**config.mk**
```make
export PLATFORM = ihp-sg13g2
export DESIGN_NAME = std_afifo_wr_arb
export DESIGN_NICKNAME = d
export VERILOG_FILES = /design/src/rtl/std_afifo_wr_arb.sv
export SDC_FILE = /design/constraint.sdc
export NUM_CORES = 1
export LEC_CHECK = 0
export BUFFER_PORTS_ARGS = -buffer_cell sg13g2_buf_2
export CELL_PAD_IN_SITES_DETAIL_PLACEMENT = 0
export CELL_PAD_IN_SITES_GLOBAL_PLACEMENT = 1
export CORE_AREA = 22 22 144 147
export DETAILED_ROUTE_END_ITERATION = 8
export DIE_AREA = 0 0 166 169
export PLACE_DENSITY_LB_ADDON = 0.1
export SETUP_SLACK_MARGIN = 0.02
export SLEW_MARGIN = 15
export SYNTH_ARGS = -nofsm -noshare
export SYNTH_HDL_FRONTEND = slang
export SYNTH_SLANG_ARGS = --single-unit
```
**constraint.sdc**
```tcl
create_clock -name clk -period 1.8 [get_ports clk]
set_input_delay 0.27 -clock clk [delete_from_list [all_inputs] [get_ports clk]]
set_output_delay 0.27 -clock clk [all_outputs]
set_load 0.005 [all_outputs]
```
**src/rtl/std_afifo_wr_arb.sv**
```systemverilog
// Packet-aware round-robin write-port arbiter for one std_afifo.
// A requester keeps the grant for a whole packet; writes are throttled by the
// FIFO's afull flag, and a requester that stalls mid-packet loses the grant
// after STALL_TIMEOUT idle cycles. Overflow and timeout events are latched in
// sticky flags for software.
module std_afifo_wr_arb #(
  parameter int NUM_REQ       = 4,
  parameter int DATA_WIDTH    = 32,
  parameter int IDW           = 2,
  parameter int STALL_TIMEOUT = 255,
  parameter int TO_WIDTH      = 8
) (
  input  logic                          clk,
  input  logic                          rst,
  input  logic [NUM_REQ-1:0]            req_vld,
  input  logic [NUM_REQ-1:0]            req_last,
  input  logic [NUM_REQ*DATA_WIDTH-1:0] req_data,
  output logic [NUM_REQ-1:0]            req_rdy,
  output logic                          fifo_wen,
  output logic [DATA_WIDTH-1:0]         fifo_wdata,
  input  logic                          fifo_afull,
  input  logic                          fifo_overflow,
  output logic                          grant_vld,
  output logic [IDW-1:0]                grant_id,
  input  logic                          clr_sticky,
  output logic                          ovf_sticky,
  output logic                          to_sticky
);

  typedef enum logic [0:0] {
    IDLE = 1'b0,
    BUSY = 1'b1
  } state_t;

  state_t                  state_r;
  state_t                  state_nxt_s;
  logic [IDW-1:0]          rr_ptr_r;
  logic [IDW-1:0]          rr_ptr_nxt_s;
  logic                    grant_vld_r;
  logic                    grant_vld_nxt_s;
  logic [IDW-1:0]          grant_id_r;
  logic [IDW-1:0]          grant_id_nxt_s;
  logic [TO_WIDTH-1:0]     stall_cnt_r;
  logic [TO_WIDTH-1:0]     stall_cnt_nxt_s;
  logic                    fifo_wen_r;
  logic [DATA_WIDTH-1:0]   fifo_wdata_r;
  logic                    ovf_sticky_r;
  logic                    to_sticky_r;

  logic [2*NUM_REQ-1:0]    rot_s;
  logic [IDW-1:0]          sel_s;
  logic [IDW-1:0]          next_ptr_s;
  logic                    any_vld_s;
  logic                    busy_s;
  logic                    cur_vld_s;
  logic                    cur_last_s;
  logic [DATA_WIDTH-1:0]   cur_data_s;
  logic [NUM_REQ-1:0]      req_rdy_s;
  logic                    xfer_s;
  logic                    stall_s;
  logic                    timeout_s;

  assign busy_s     = (state_r == BUSY);
  assign any_vld_s  = |req_vld;
  assign xfer_s     = busy_s && cur_vld_s && !fifo_afull;
  assign stall_s    = busy_s && !cur_vld_s && !fifo_afull;
  assign timeout_s  = stall_s && (stall_cnt_r == TO_WIDTH'(STALL_TIMEOUT - 1));
  assign next_ptr_s = (grant_id_r == IDW'(NUM_REQ - 1)) ? {IDW{1'b0}} : (grant_id_r + IDW'(1));

  // Circular first-set search starting at rr_ptr; the lowest rotated offset wins.
  always_comb begin : pick_blk
    logic [IDW:0] sum_v;
    rot_s = {req_vld, req_vld} >> rr_ptr_r;
    sel_s = rr_ptr_r;
    sum_v = {(IDW+1){1'b0}};
    for (int k = NUM_REQ - 1; k >= 0; k--) begin
      sum_v = {1'b0, rr_ptr_r} + (IDW+1)'(k);
      sum_v = (sum_v >= (IDW+1)'(NUM_REQ)) ? (sum_v - (IDW+1)'(NUM_REQ)) : sum_v;
      sel_s = rot_s[k] ? sum_v[IDW-1:0] : sel_s;
    end
  end

  // Select the granted requester's beat and drive its ready; all others stay low.
  always_comb begin
    cur_vld_s  = 1'b0;
    cur_last_s = 1'b0;
    cur_data_s = {DATA_WIDTH{1'b0}};
    req_rdy_s  = {NUM_REQ{1'b0}};
    for (int i = 0; i < NUM_REQ; i++) begin
      if (grant_id_r == IDW'(i)) begin
        cur_vld_s    = req_vld[i];
        cur_last_s   = req_last[i];
        cur_data_s   = req_data[i*DATA_WIDTH +: DATA_WIDTH];
        req_rdy_s[i] = busy_s && !fifo_afull;
      end else begin
        req_rdy_s[i] = 1'b0;
      end
    end
  end

  // Next-state logic: grant in IDLE, hold for the packet in BUSY, release on last beat or stall timeout.
  always_comb begin
    state_nxt_s     = state_r;
    grant_vld_nxt_s = grant_vld_r;
    grant_id_nxt_s  = grant_id_r;
    rr_ptr_nxt_s    = rr_ptr_r;
    stall_cnt_nxt_s = stall_cnt_r;
    case (state_r)
      IDLE: begin
        if (any_vld_s) begin
          state_nxt_s     = BUSY;
          grant_vld_nxt_s = 1'b1;
          grant_id_nxt_s  = sel_s;
          stall_cnt_nxt_s = {TO_WIDTH{1'b0}};
        end else begin
          state_nxt_s = IDLE;
        end
      end
      BUSY: begin
        if (xfer_s) begin
          stall_cnt_nxt_s = {TO_WIDTH{1'b0}};
          if (cur_last_s) begin
            state_nxt_s     = IDLE;
            grant_vld_nxt_s = 1'b0;
            rr_ptr_nxt_s    = next_ptr_s;
          end else begin
            state_nxt_s = BUSY;
          end
        end else if (timeout_s) begin
          state_nxt_s     = IDLE;
          grant_vld_nxt_s = 1'b0;
          rr_ptr_nxt_s    = next_ptr_s;
          stall_cnt_nxt_s = {TO_WIDTH{1'b0}};
        end else if (stall_s) begin
          stall_cnt_nxt_s = stall_cnt_r + TO_WIDTH'(1);
        end else begin
          stall_cnt_nxt_s = stall_cnt_r;
        end
      end
      default: begin
        state_nxt_s     = IDLE;
        grant_vld_nxt_s = 1'b0;
      end
    endcase
  end

  // Arbitration state registers.
  always_ff @(posedge clk or posedge rst) begin
    if (rst) begin
      state_r     <= IDLE;
      rr_ptr_r    <= {IDW{1'b0}};
      grant_vld_r <= 1'b0;
      grant_id_r  <= {IDW{1'b0}};
      stall_cnt_r <= {TO_WIDTH{1'b0}};
    end else begin
      state_r     <= state_nxt_s;
      rr_ptr_r    <= rr_ptr_nxt_s;
      grant_vld_r <= grant_vld_nxt_s;
      grant_id_r  <= grant_id_nxt_s;
      stall_cnt_r <= stall_cnt_nxt_s;
    end
  end

  // One-cycle write pipeline; data holds between writes.
  always_ff @(posedge clk or posedge rst) begin
    if (rst) begin
      fifo_wen_r   <= 1'b0;
      fifo_wdata_r <= {DATA_WIDTH{1'b0}};
    end else if (xfer_s) begin
      fifo_wen_r   <= 1'b1;
      fifo_wdata_r <= cur_data_s;
    end else begin
      fifo_wen_r   <= 1'b0;
      fifo_wdata_r <= fifo_wdata_r;
    end
  end

  // Sticky status flags; a set on the same cycle as a clear takes priority.
  always_ff @(posedge clk or posedge rst) begin
    if (rst) begin
      ovf_sticky_r <= 1'b0;
      to_sticky_r  <= 1'b0;
    end else begin
      ovf_sticky_r <= fifo_overflow ? 1'b1 : (clr_sticky ? 1'b0 : ovf_sticky_r);
      to_sticky_r  <= timeout_s     ? 1'b1 : (clr_sticky ? 1'b0 : to_sticky_r);
    end
  end

  assign req_rdy    = req_rdy_s;
  assign fifo_wen   = fifo_wen_r;
  assign fifo_wdata = fifo_wdata_r;
  assign grant_vld  = grant_vld_r;
  assign grant_id   = grant_id_r;
  assign ovf_sticky = ovf_sticky_r;
  assign to_sticky  = to_sticky_r;

endmodule

```
-- After elaboration in Yosys (flattened, before gate mapping)
Index checks and enable logic that the tools add are counted.
- bits in registers: 49
- bits of input ports: 141
- output and inout bits: 42
- $add $sub $neg: 9
- $lt $le $gt $ge: 4
- equal/unequal tests: 9
- shift operators: 1
- muxes and demuxes: 47
- bitwise operators: 1
- reductions and logical operators: 17
- operators with widths (cell ; count):
    32-bit 2-to-1 mux ; 4
    8-bit 2-to-1 mux ; 4
    1-bit 2-to-1 mux ; 24
    2-bit 2-to-1 mux ; 12
    8-bit case mux with 2 select lines ; 1
    3-bit >= comparator, second input constant ; 3
    8-bit by 1-bit adder with 8-bit output, second input constant ; 1
    8-bit equality test, second input constant ; 1
    8-bit by 2-bit >> shifter with 4-bit output ; 1
    2-bit by 1-bit subtractor with 2-bit output, second input constant ; 4
    2-bit by 2-bit adder with 3-bit output, second input constant ; 2
    1-bit logical AND ; 6
    3-bit AND reduction ; 2
    2-bit nonzero test ; 3
    2-bit equality test, second input constant ; 2
    2-bit != test, second input constant ; 2
    4-bit by 1-bit != test with 1-bit output, second input constant ; 1
    1-bit case mux with 2 select lines ; 2
    2-bit AND reduction ; 2
    4-bit OR reduction ; 1
    2-bit by 1-bit adder with 3-bit output, second input constant ; 1
    2-bit by 3-bit >= comparator with 1-bit output, second input constant ; 1
    3-bit by 1-bit != test with 1-bit output, second input constant ; 1
    3-bit != test, second input constant ; 1
    other kinds (5) ; 6

-- Depth between registers and ports, before layout
Gate-level depths: netlist of the first run.
- word-level depth: 12
- depth in mapped cells: 7
- depth with buffers taken out: 5

-- Least setup slack after synthesis of the first run
OpenSTA, ideal clock, no wires.
- path kind: register to register
- start: reg grant_id_r[1], in the netlist grant_id[1]
- end: reg rr_ptr_r[1]
- setup time: 0.118 ns
- data arrival time: 1.012 ns
- required time: 1.682 ns
- setup slack: 0.670 ns
- cell stages (with the launch flop): 8
- path buffers: 2
- clock period less this slack: 1.130 ns
- path through: dfrbpq_1 -> buf_8 -> mux2_1 -> nand3_1 -> nand2_2 -> buf_8 -> mux2_2 -> mux2_1
- cells in the longest elaborated chain, start to end: 11
- elaborated cells on any way between the ends: 26
- RTL lines (element ; line ; RTL):
    start: declaration ; 41 ; logic [IDW-1:0] grant_id_r;
    start signal: assignment ; 153 ; grant_id_r <= {IDW{1'b0}};
    start signal: assignment ; 159 ; grant_id_r <= grant_id_nxt_s;
    2-bit zero test ; 90 ; if (grant_id_r == IDW'(i)) begin
    1-bit 2-to-1 mux (4 in series) ; 90 ;
    1-bit zero test ; 66 ; assign stall_s = busy_s && !cur_vld_s && !fifo_afull;
    1-bit logical AND (2 in series) ; 66 ;
    1-bit logical AND ; 67 ; assign timeout_s = stall_s && (stall_cnt_r == TO_WIDTH'(STALL_TIMEOUT - 1));
    2-bit nonzero test (no source line) ; n/a ;
    3-bit AND reduction (no source line) ; n/a ;
    end signal: assignment ; 151 ; rr_ptr_r <= {IDW{1'b0}};
    end signal: assignment ; 157 ; rr_ptr_r <= rr_ptr_nxt_s;
    end: declaration ; 37 ; logic [IDW-1:0] rr_ptr_r;
Several ways; a longest one is shown, not always the timed one. The select of a mux whose other input is x is not followed.
A chain may end at the register's enable or synchronous reset.

-- Worst setup path in the final report of the first run
- start: reg grant_id_r[1], in the netlist grant_id[1]
- end: reg fifo_wdata_r[20], in the netlist fifo_wdata[20]
- cells in the longest elaborated chain, start to end: 7
- elaborated cells on any way between the ends: 14
- RTL lines (element ; line ; RTL):
    2-bit zero test ; 90 ;
    1-bit 2-to-1 mux (4 in series) ; 90 ;
    1-bit logical AND (2 in series) ; 65 ; assign xfer_s = busy_s && cur_vld_s && !fifo_afull;
    end signal: assignment ; 168 ; fifo_wdata_r <= {DATA_WIDTH{1'b0}};
    end signal: assignment ; 171 ; fifo_wdata_r <= cur_data_s;
    end signal: assignment ; 174 ; fifo_wdata_r <= fifo_wdata_r;
    end: declaration ; 46 ; logic [DATA_WIDTH-1:0] fifo_wdata_r;
Several ways; a longest one is shown, not always the timed one.

==> results of run 1 <==
## cells by family (layout without fill, tap and decap cells)
kind of cell	Yosys count	in the layout	synth area share
DFF	49	49	0.443
muxes	73	73	0.370
buffers and inverters	24	237	0.0469
and+or+nand+nor	50	50	0.0874
AOI/OAI and AO/OA	27	27	0.0496
xor gates and xnor gates	1	1	0.00268
## area by class of cell
cell class | count | area, um^2
clock inverter | 7 | 38.1
multi-input combinational | 151 | 2760
clock buffer | 9 | 131
sequential | 49 | 2400
inverter | 11 | 59.9
fill | 842 | 7480
timing repair buffer | 210 | 1880
## critical path, delay by kind of cell (launching register included)
| family | cells | cell delay [ns] |
|---|---|---|
| mux | 2 | 0.30 |
| buf+inv | 3 | 0.73 |
| flops | 1 | 0.26 |
## metal layers
metal | up-vias | track usage | routed length (um)
Metal5 | - | 0 | 0
Metal3 | 16 | 0.118 | 7000
Metal1 | 1357 | - | -
Metal2 | 1107 | 0.169 | 7850
Metal4 | 0 | 0 | 82
## cells in the final DEF (no fill, tap or decap)
master,count
sg13g2_buf_2,185
sg13g2_dfrbpq_1,49
sg13g2_mux2_1,38
sg13g2_mux4_1,34
sg13g2_buf_1,24
sg13g2_inv_1,18
sg13g2_o21ai_1,14
sg13g2_nand2_1,12
sg13g2_buf_4,9
sg13g2_nand3_1,7
sg13g2_nor2_1,6
sg13g2_a21oi_1,6
sg13g2_a21o_1,6
sg13g2_or3_1,4
sg13g2_nor2b_1,3
sg13g2_nor4_1,3
sg13g2_nor3_1,3
sg13g2_nand2b_1,2
sg13g2_and4_1,2
sg13g2_nand4_1,2
sg13g2_and3_1,2
sg13g2_nor2b_2,1
sg13g2_nand2_2,1
sg13g2_and2_1,1
sg13g2_nand2b_2,1
sg13g2_mux2_2,1
sg13g2_xor2_1,1
sg13g2_a22oi_1,1
sg13g2_buf_8,1
## worst max path at each step
stage / start / endpoint / slack [ns]
floorplan: rst / busy_s$_DFF_PP0_ / 0.47
global placement: grant_id[1]$_DFFE_PP0P_ / fifo_wdata[15]$_DFFE_PP0P_ / 0.42
detailed placement: grant_id[1]$_DFFE_PP0P_ / fifo_wdata[31]$_DFFE_PP0P_ / 0.37
CTS: grant_id[1]$_DFFE_PP0P_ / fifo_wdata[18]$_DFFE_PP0P_ / 0.36
global route: grant_id[1]$_DFFE_PP0P_ / fifo_wdata[31]$_DFFE_PP0P_ / 0.28
finish: grant_id[1]$_DFFE_PP0P_ / fifo_wdata[20]$_DFFE_PP0P_ / 0.39
## power breakdown
group,switching [W],internal (W)
logic,0.000779,0.00136
clock network,0.000248,0.000196
registers,0.000192,0.00210
## metrics by stage
step / power [W] / hold slack, ns / setup slack, ns / util / std cells
global route: 0.00513 / 0.170 / 0.282 / 0.493 / 437
finish: 0.00488 / 0.198 / 0.394 / 0.493 / 437
detailed placement: 0.00448 / 0.296 / 0.369 / 0.481 / 421
CTS: 0.00493 / 0.182 / 0.356 / 0.493 / 437
global placement: 0.00446 / 0.285 / 0.423 / 0.481 / 421
floorplan: 0.00382 / 0.274 / 0.465 / - / 224
## flip-flops by register name, summed over array words and instances, names as in the netlist
name,count
ovf_sticky,1
rr_ptr_r,2
fifo_wen,1
grant_id,2
fifo_wdata,32
stall_cnt_r,8
busy_s,1
to_sticky,1
grant_vld,1
==> results.cfg, run 1 <==
[outcome]
run_status = completed

[sta]
maxSlewViolCount = 0
fin_crit_ns = 1.41
share_of_the_cycle_needed_by_the_critical_path_after_routing = 0.781
worst_slew_pin_slew_ns = 0.332
clock.fmax_ghz = 0.711
fanout_violations = 0
max_slew_margin = 0.868
hold_violations = 0
grt_setup_unrepaired = no
timing.clock.skew_ns = 0.00536
finalSetupViolations = 0
totalNegativeSetupSlack_ns = 0

[synth]
syn-mean-instance-area_um2 = 24.2
number_of_synthesis_warnings = 1
mappedNetlistArea_um2 = 5420
synth_seq_area_share = 0.443
synthCells = 224
leading_cell_types_by_total_area_after_synthesis = sg13g2_dfrbpq_1, sg13g2_mux4_1, sg13g2_mux2_1, sg13g2_o21ai_1, sg13g2_buf_8
yosys.cell_count.top_type = sg13g2_dfrbpq_1
ys.flop_type = sg13g2_dfrbpq_1
synth-seq-cells = 49
syn_nets = 365
synthDistinctLibCells = 29
synth_area_leader_cell = sg13g2_dfrbpq_1
synth_top_cells_by_count = sg13g2_dfrbpq_1, sg13g2_mux2_1, sg13g2_mux4_1
netlist.area_leader.share = 0.443

[die]
design.portCount = 183
die_width_um = 166
chipHeight_um = 169
taps = 0
area_of_the_die_um2 = 28100
placementRows = 32
initial_core_util = 0.367
core_area_um2 = 14700

[drt]
antenna_left = 0
drt_iter0_drc = 123
route.vias.total = 2480
dr.pass1.iters = 4
post_detailed_routing_wire_length_mm = 14.9
detail_route.wl_per_cell_um = 34.2
drcViolationCount = 0
viasPerCell = 5.68

[global_routing]
grt_antenna_before_repair = 0
via_count_of_the_first_global_routing_pass = 2738
grt_start_max_net_pins = 9
congestion_overflow_gr = 0
wire_length_of_the_first_global_routing_pass_mm = 21.2
groute.usage.overall = 0.0701

[clock_network]
tritoncts = built
cts_hold_buf = 0
worst_skew_pair.late_latency_ns = 0.23
cts.repair.resized = 0
clk_transition_reported_paths_ns = 0.05
clkSinkCount = 49
ctsLongestPathBuffers = 2
numCtsBuffers = 9
htree_levels = 3
clock-root-buffer = sg13g2_buf_4
cts.repair_timing.setup_buffer_count = 0

[worst_hold_path]
timing.hold.worst.class = input port to flip-flop
worst_hold_path.num_cells = 2
worstHoldEndpoint = ovf_sticky$_DFFE_PP0P_
holdCritStartpoint = fifo_overflow

[critical_path]
reg2reg_to = fifo_wdata[20]$_DFFE_PP0P_
critical-path-slowest-cell = sg13g2_buf_1
ordered_list_of_cells_on_the_worst_path = buf_1 -> buf_1 -> buf_1 -> mux4_1 -> mux2_1
crit_arrival_ns = 1.52
worst-path-max-fanout = 8
critPathKind = flip-flop to flip-flop
timing.reg2reg.worst_path_depth = 5
critical_path.startpoint_type = flip-flop
timing.rr.start = grant_id[1]$_DFFE_PP0P_
reg2reg_setup_slack_ns = 0.39
cp-end-kind = flip-flop
worstPathRequired_ns = 1.92
worst_path_most_repeated_cell = sg13g2_buf_1
critical-path-max-stage-delay_ns = 0.27

[cells_and_area]
layout-area-overhead-vs-synth_pct = 34.2
drive_above_1_share = 0.455
finish.instance_area_um2 = 7270
final_net_count = 573
antenna_cells = 0

[place]
gpl.final_weighted_congestion = 0.618
place.port_buffers = 182
place.detailed.hpwl_mm = 12.9
placed_area_um2 = 7100

[power]
pwr_density_cell_nw_per_um2 = 671
leakagePower_nw = 516
max-vdd-ir-drop_mv = 6.62

[run]
max_cap_viol_count = 0
Power figures use the tool's default switching activity.
==> run 2: changes to the inputs <==
--- a/config.mk
+++ b/config.mk
@@ -8,9 +8,9 @@
 export BUFFER_PORTS_ARGS = -buffer_cell sg13g2_buf_2
 export CELL_PAD_IN_SITES_DETAIL_PLACEMENT = 0
 export CELL_PAD_IN_SITES_GLOBAL_PLACEMENT = 1
-export CORE_AREA = 22 22 144 147
+export CORE_AREA = 22 22 152 155
 export DETAILED_ROUTE_END_ITERATION = 8
-export DIE_AREA = 0 0 166 169
+export DIE_AREA = 0 0 174 177
 export PLACE_DENSITY_LB_ADDON = 0.1
 export SETUP_SLACK_MARGIN = 0.02
 export SLEW_MARGIN = 15
==> constraint.sdc (replaced) <==
create_clock -name clk -period 1.21 [get_ports clk]
set_input_delay 0.1815 -clock clk [delete_from_list [all_inputs] [get_ports clk]]
set_output_delay 0.1815 -clock clk [all_outputs]
set_load 0.005 [all_outputs]
==> run 2 against run 1 <==
Effect of this change:
- clock skew about the same
- non-clock buffer count increased by 17
- worst setup slack got worse by 0.34 ns
- sequential cell count unchanged
- core utilization decreased by 5.3 points
- combinational power increased by 60%
- highest routed layer unchanged
- critical path depth increased by 2
==> results.cfg, run 2 (same netlist as run 1, synthesis figures left out) <==
[power]
power_switching_w = 0.00185
max-vdd-ir-drop_mv = 10.0
share_of_total_power_in_sequential_cells = 0.454
design_power_total_w = 0.00749
leakagePower_nw = 649
switching_share = 0.247
intPower_w = 0.00564
clock_power_share = 0.088
power.share.combinational = 0.457
pwr_density_cell_nw_per_um2 = 993

[clock_network]
clkSinkCount = 49
cts_hold_buf = 0
htree_levels = 3
ctsLongestPathBuffers = 2
clk_transition_reported_paths_ns = 0.05
clock-root-buffer = sg13g2_buf_4
numCtsBuffers = 9
worst_skew_pair.late_latency_ns = 0.23
tritoncts = built

[cells_and_area]
layout.cells.most_common_list = sg13g2_buf_2, sg13g2_dfrbpq_1, sg13g2_mux2_1, sg13g2_mux4_1, sg13g2_buf_1
antenna_cells = 0
drive_above_1_share = 0.487
mostFrequentLayoutCell = sg13g2_buf_2
layout-area-overhead-vs-synth_pct = 39.2
final_net_count = 590
flip_flop_count_of_the_largest_register_all_copies_and_words_added = 32
filler_cell_count = 1048

[sta]
max_slew_margin = 0.902
grt_setup_unrepaired = yes
maxSlewViolCount = 0
share_of_the_cycle_needed_by_the_critical_path_after_routing = 0.953
timing.clock.skew_ns = 0.00499
hold_violations = 0
finalSetupViolations = 0
fin_crit_ns = 1.15
fanout_violations = 0
worst_slew_pin_slew_ns = 0.246
clock.fmax_ghz = 0.867
timing.final.ws_setup_ns = 0.0568

[critical_path]
cp-end-kind = flip-flop
reg2reg_to = stall_cnt_r[5]$_DFFE_PP0P_
critical_path.endpoint = stall_cnt_r[5]$_DFFE_PP0P_
worstPathRequired_ns = 1.33
ordered_list_of_cells_on_the_worst_path = mux2_1 -> nand3_1 -> buf_1 -> nand4_1 -> buf_2 -> o21ai_1 -> a21o_1
setup.worst_path.start = grant_id[1]$_DFFE_PP0P_
cp.depth = 7
worst-path-max-fanout = 5
critical-path-slowest-cell = sg13g2_dfrbpq_2
timing.rr.start = grant_id[1]$_DFFE_PP0P_
critical-path-max-stage-delay_ns = 0.24
reg2reg_setup_slack_ns = 0.06
timing.reg2reg.worst_path_depth = 7
critical_path.startpoint_type = flip-flop
timing.critical_path.buf_inv = 2
crit_arrival_ns = 1.27
critPathKind = flip-flop to flip-flop
critical_path.top_delay_family = flip-flops

[place]
gpl.final_weighted_congestion = 0.609
place.detailed.hpwl_mm = 13.4
place_worst_setup_slack_ns = -0.0508
place.port_buffers = 182

[drt]
drcViolationCount = 0
route.vias.total = 2570
post_detailed_routing_wire_length_mm = 15.5
drt_iter0_drc = 151
dr.pass1.iters = 4
viasPerCell = 5.66
antenna_left = 0
detail_route.wl_per_cell_um = 34.1

[die]
placementRows = 35
taps = 0
initial_core_util = 0.316
area_of_the_die_um2 = 30800
core_area_um2 = 17100
design.portCount = 183
die_width_um = 174
chipHeight_um = 177

[global_routing]
groute.usage.overall = 0.0670
grt_start_max_net_pins = 9
via_count_of_the_first_global_routing_pass = 2847
grt_antenna_before_repair = 0
wire_length_of_the_first_global_routing_pass_mm = 22.3
congestion_overflow_gr = 0

[run]
max_cap_viol_count = 0

[worst_hold_path]
timing.hold.worst.class = input port to flip-flop

[outcome]
run_status = completed
[run 2: cell count changes in the layout (fill, tap and decap cells not counted), moves of 3 or more]
cell,change
sg13g2_dfrbpq_1,-3
sg13g2_buf_2,+6
sg13g2_buf_4,+4
sg13g2_dfrbpq_2,+3
sg13g2_buf_8,+6
[run 2: cell type report]
type | instances | area [um^2] | area share
clock buffer | 9 | 131 | 0.0173
clock inverter | 7 | 38.1 | 0.00505
inverter | 11 | 61.7 | 0.00818
multi-input combinational | 151 | 2770 | 0.367
sequential | 49 | 2410 | 0.319
timing repair buffer | 227 | 2140 | 0.283
[run 2: worst register-to-register path, delay by kind of cell, from the launching register on]
family,cells,stage delay (ns)
compound gates,2,0.23
buf+inv,2,0.21
flops,1,0.24
mux,1,0.18
simple gates,2,0.19
[run 2: stage by stage]
step	setup TNS, ns	util	hold slack [ns]	area (um^2)	instances
2_1_floorplan	0	-	0.274	5420	224
3_3_place_gp	-0.0442	0.425	0.282	7290	433
3_5_place_dp	-0.200	0.425	0.282	7290	433
4_1_cts	0	0.436	0.0955	7480	449
5_1_grt	-0.00602	0.440	0.0762	7540	454
6_report	0	0.440	0.108	7540	454
[run 2: power by group through the flow]
stage          clock, W  combinational (W)  sequential [W]
2_1_floorplan         0            0.00229         0.00339
3_3_place_gp          0            0.00342         0.00344
3_5_place_dp          0            0.00343         0.00343
4_1_cts        0.000685            0.00344         0.00341
5_1_grt        0.000758            0.00371         0.00347
6_report       0.000662            0.00343         0.00340
[run 2: layer usage]
metal / track usage / up-vias / wire [um] / part of all wire
Metal5: 0 / - / 0 / 0
Metal4: 0 / 0 / 178 / 0.011
Metal3: 0.110 / 16 / 7150 / 0.46
Metal2: 0.165 / 1161 / 8170 / 0.53
Metal1: - / 1393 / - / -
[run 2: timing repair]
item                       4_1_cts  5_1_grt
pin swaps                        0        3
resized for setup                4        7
setup endpoints to repair       19       25
setup buffers                    0        5
[run 2: worst min path at each step]
| stage | depth (start not counted) | endpoint | start | slack, ns |
|---|---|---|---|---|
| 6_report | 2 | ovf_sticky$_DFFE_PP0P_ | fifo_overflow | 0.11 |
| 5_1_grt | 2 | ovf_sticky$_DFFE_PP0P_ | fifo_overflow | 0.08 |
| 4_1_cts | 2 | ovf_sticky$_DFFE_PP0P_ | fifo_overflow | 0.1 |
| 3_5_place_dp | 2 | to_sticky$_DFFE_PP0P_ | to_sticky$_DFFE_PP0P_ | 0.28 |
| 3_3_place_gp | 2 | to_sticky$_DFFE_PP0P_ | to_sticky$_DFFE_PP0P_ | 0.28 |
| 2_1_floorplan | 2 | to_sticky$_DFFE_PP0P_ | to_sticky$_DFFE_PP0P_ | 0.27 |
==> run 3: changes to the inputs <==
--- a/config.mk
+++ b/config.mk
@@ -8,9 +8,9 @@
 export BUFFER_PORTS_ARGS = -buffer_cell sg13g2_buf_2
 export CELL_PAD_IN_SITES_DETAIL_PLACEMENT = 0
 export CELL_PAD_IN_SITES_GLOBAL_PLACEMENT = 1
-export CORE_AREA = 22 22 152 155
+export CORE_AREA = 18 18 148 151
 export DETAILED_ROUTE_END_ITERATION = 8
-export DIE_AREA = 0 0 174 177
+export DIE_AREA = 0 0 166 169
 export PLACE_DENSITY_LB_ADDON = 0.1
 export SETUP_SLACK_MARGIN = 0.02
 export SLEW_MARGIN = 15
==> run 3 against run 2 <==
Effect of this change:
- clock-buffer cell count unchanged
- largest cell class unchanged
- first-iteration DRC count down 30%
- critical path depth down 1
- final cell count down 0.88%
==> results.cfg, run 3 (same netlist as run 1, synthesis figures left out) <==
[outcome]
run_status = completed

[power]
clock_power_share = 0.089
switching_share = 0.249
power_switching_w = 0.00187
intPower_w = 0.00563
power.share.combinational = 0.456
design_power_total_w = 0.00750
share_of_total_power_in_sequential_cells = 0.455
leakagePower_nw = 620
max-vdd-ir-drop_mv = 13.7
pwr_density_cell_nw_per_um2 = 999

[critical_path]
worst-path-max-fanout = 5
critPathKind = flip-flop to flip-flop
crit_arrival_ns = 1.25
ordered_list_of_cells_on_the_worst_path = mux2_1 -> nand3_1 -> buf_1 -> and4_2 -> a21o_1 -> a21o_1
critical-path-max-stage-delay_ns = 0.23
critical_path.startpoint_type = flip-flop
worstPathRequired_ns = 1.33
worst_path_most_repeated_cell = sg13g2_a21o_1
critical-path-slowest-cell = sg13g2_dfrbpq_2
timing.reg2reg.worst_path_depth = 6
cp-end-kind = flip-flop

[drt]
antenna_left = 0
route.vias.total = 2554
detail_route.wl_per_cell_um = 33.2
viasPerCell = 5.68
dr.pass1.iters = 4
drcViolationCount = 0
drt_iter0_drc = 105
post_detailed_routing_wire_length_mm = 14.9

[place]
placed_area_um2 = 7270
place.detailed.hpwl_mm = 12.7
place_worst_setup_slack_ns = 0.0207
place.port_buffers = 182
gpl.final_weighted_congestion = 0.600

[die]
design.portCount = 183
chipHeight_um = 169
taps = 0
core_area_um2 = 16700
initial_core_util = 0.325
placementRows = 34
area_of_the_die_um2 = 28100
die_width_um = 166

[run]
max_cap_viol_count = 0

[cells_and_area]
finish.instance_area_um2 = 7510
layout-area-overhead-vs-synth_pct = 38.7
filler_cell_count = 1003
drive_above_1_share = 0.491
final_net_count = 586
finalCoreUtilization = 0.451
flip_flop_count_of_the_largest_register_all_copies_and_words_added = 32
final-seq-area_um2 = 2400
layout.cells.most_common_list = sg13g2_buf_2, sg13g2_dfrbpq_1, sg13g2_mux2_1, sg13g2_mux4_1, sg13g2_buf_1
antenna_cells = 0
total_area_of_multi_input_combinational_cells_um2 = 2760
mostFrequentLayoutCell = sg13g2_buf_2

[sta]
max_slew_margin = 0.896
clock.fmax_ghz = 0.878
share_of_the_cycle_needed_by_the_critical_path_after_routing = 0.942
worst_slew_pin_slew_ns = 0.261
fanout_violations = 0
maxSlewViolCount = 0
timing.final.ws_setup_ns = 0.0704
fin_crit_ns = 1.14
finalSetupViolations = 0
hold_slack_ns = 0.106
grt_setup_unrepaired = yes
timing.clock.skew_ns = 0.00573
hold_violations = 0

[global_routing]
grt_start_max_net_pins = 9
grt_antenna_before_repair = 0
groute.usage.overall = 0.0702
wire_length_of_the_first_global_routing_pass_mm = 21.6
congestion_overflow_gr = 0
via_count_of_the_first_global_routing_pass = 2914

[clock_network]
numCtsBuffers = 9
tritoncts = built
clkSinkCount = 49
ctsLongestPathBuffers = 2
clk_transition_reported_paths_ns = 0.05
htree_levels = 3
clock-root-buffer = sg13g2_buf_4
worst_skew_pair.late_latency_ns = 0.23
cts_hold_buf = 0

[worst_hold_path]
worst_hold_path.num_cells = 2
timing.hold.worst.class = input port to flip-flop
## run 3: what timing repair did
action                                  in CTS  in global routing
cloned                                       0                  0
endpoints found under the setup margin       3                 35
gates resized for setup                      2                  4
pin swaps                                    1                  1
setup buffers                                1                  6
## run 3: path summary, 6_finish.rpt
| check | startpoint | end | slack [ns] |
|---|---|---|---|
| worst max register to register | grant_id[1]$_DFFE_PP0P_ | stall_cnt_r[6]$_DFFE_PP0P_ | 0.07 |
| worst max-delay path | grant_id[1]$_DFFE_PP0P_ | stall_cnt_r[6]$_DFFE_PP0P_ | 0.07 |
| worst min-delay path | fifo_overflow | ovf_sticky$_DFFE_PP0P_ | 0.11 |
| min in group asynchronous | rst | stall_cnt_r[0]$_DFFE_PP0P_ | 0.24 |
| max in group asynchronous | rst | fifo_wdata[28]$_DFFE_PP0P_ | 0.62 |
| worst min register to register | to_sticky$_DFFE_PP0P_ | to_sticky$_DFFE_PP0P_ | 0.30 |
## run 3: metrics by stage
stage / std cells / TNS [ns]
after CTS: 444 / 0
after floorplan: 224 / 0
after global placement: 427 / 0
after detailed placement: 427 / 0
after global routing: 450 / -0.0224
final: 450 / 0
## run 3: power by group through the flow
stage / clock network, W / registers (W) / logic (W)
global placement: 0 / 0.00344 / 0.00341
global route: 0.000751 / 0.00347 / 0.00369
floorplan: 0 / 0.00339 / 0.00229
detailed placement: 0 / 0.00344 / 0.00341
finish: 0.000669 / 0.00341 / 0.00342
CTS: 0.000690 / 0.00342 / 0.00344
## run 3: critical path: cells and delay by family, from the launching register on
family,cells,cell delay (ns)
muxes,1,0.17
DFF,1,0.23
buffers and inverters,1,0.09
and+or+nand+nor,2,0.30
AOI/OAI and AO/OA,2,0.22
## run 3: cell type report
type,count,area share
flip-flops and latches,49,0.320
repair buffers,223,0.281
clock buffers,9,0.0174
multi-input cells,151,0.368
inverters,11,0.00821
clock inverters,7,0.00507
## run 3: metal layers
metal / share of wire / up-vias / GRT usage / wire length (um)
Metal3: 0.48 / 8 / 0.119 / 7100
Metal5: 0 / - / 0 / 0
Metal4: 0.0032 / 0 / 0 / 48
Metal2: 0.52 / 1156 / 0.168 / 7790
Metal1: - / 1390 / - / -
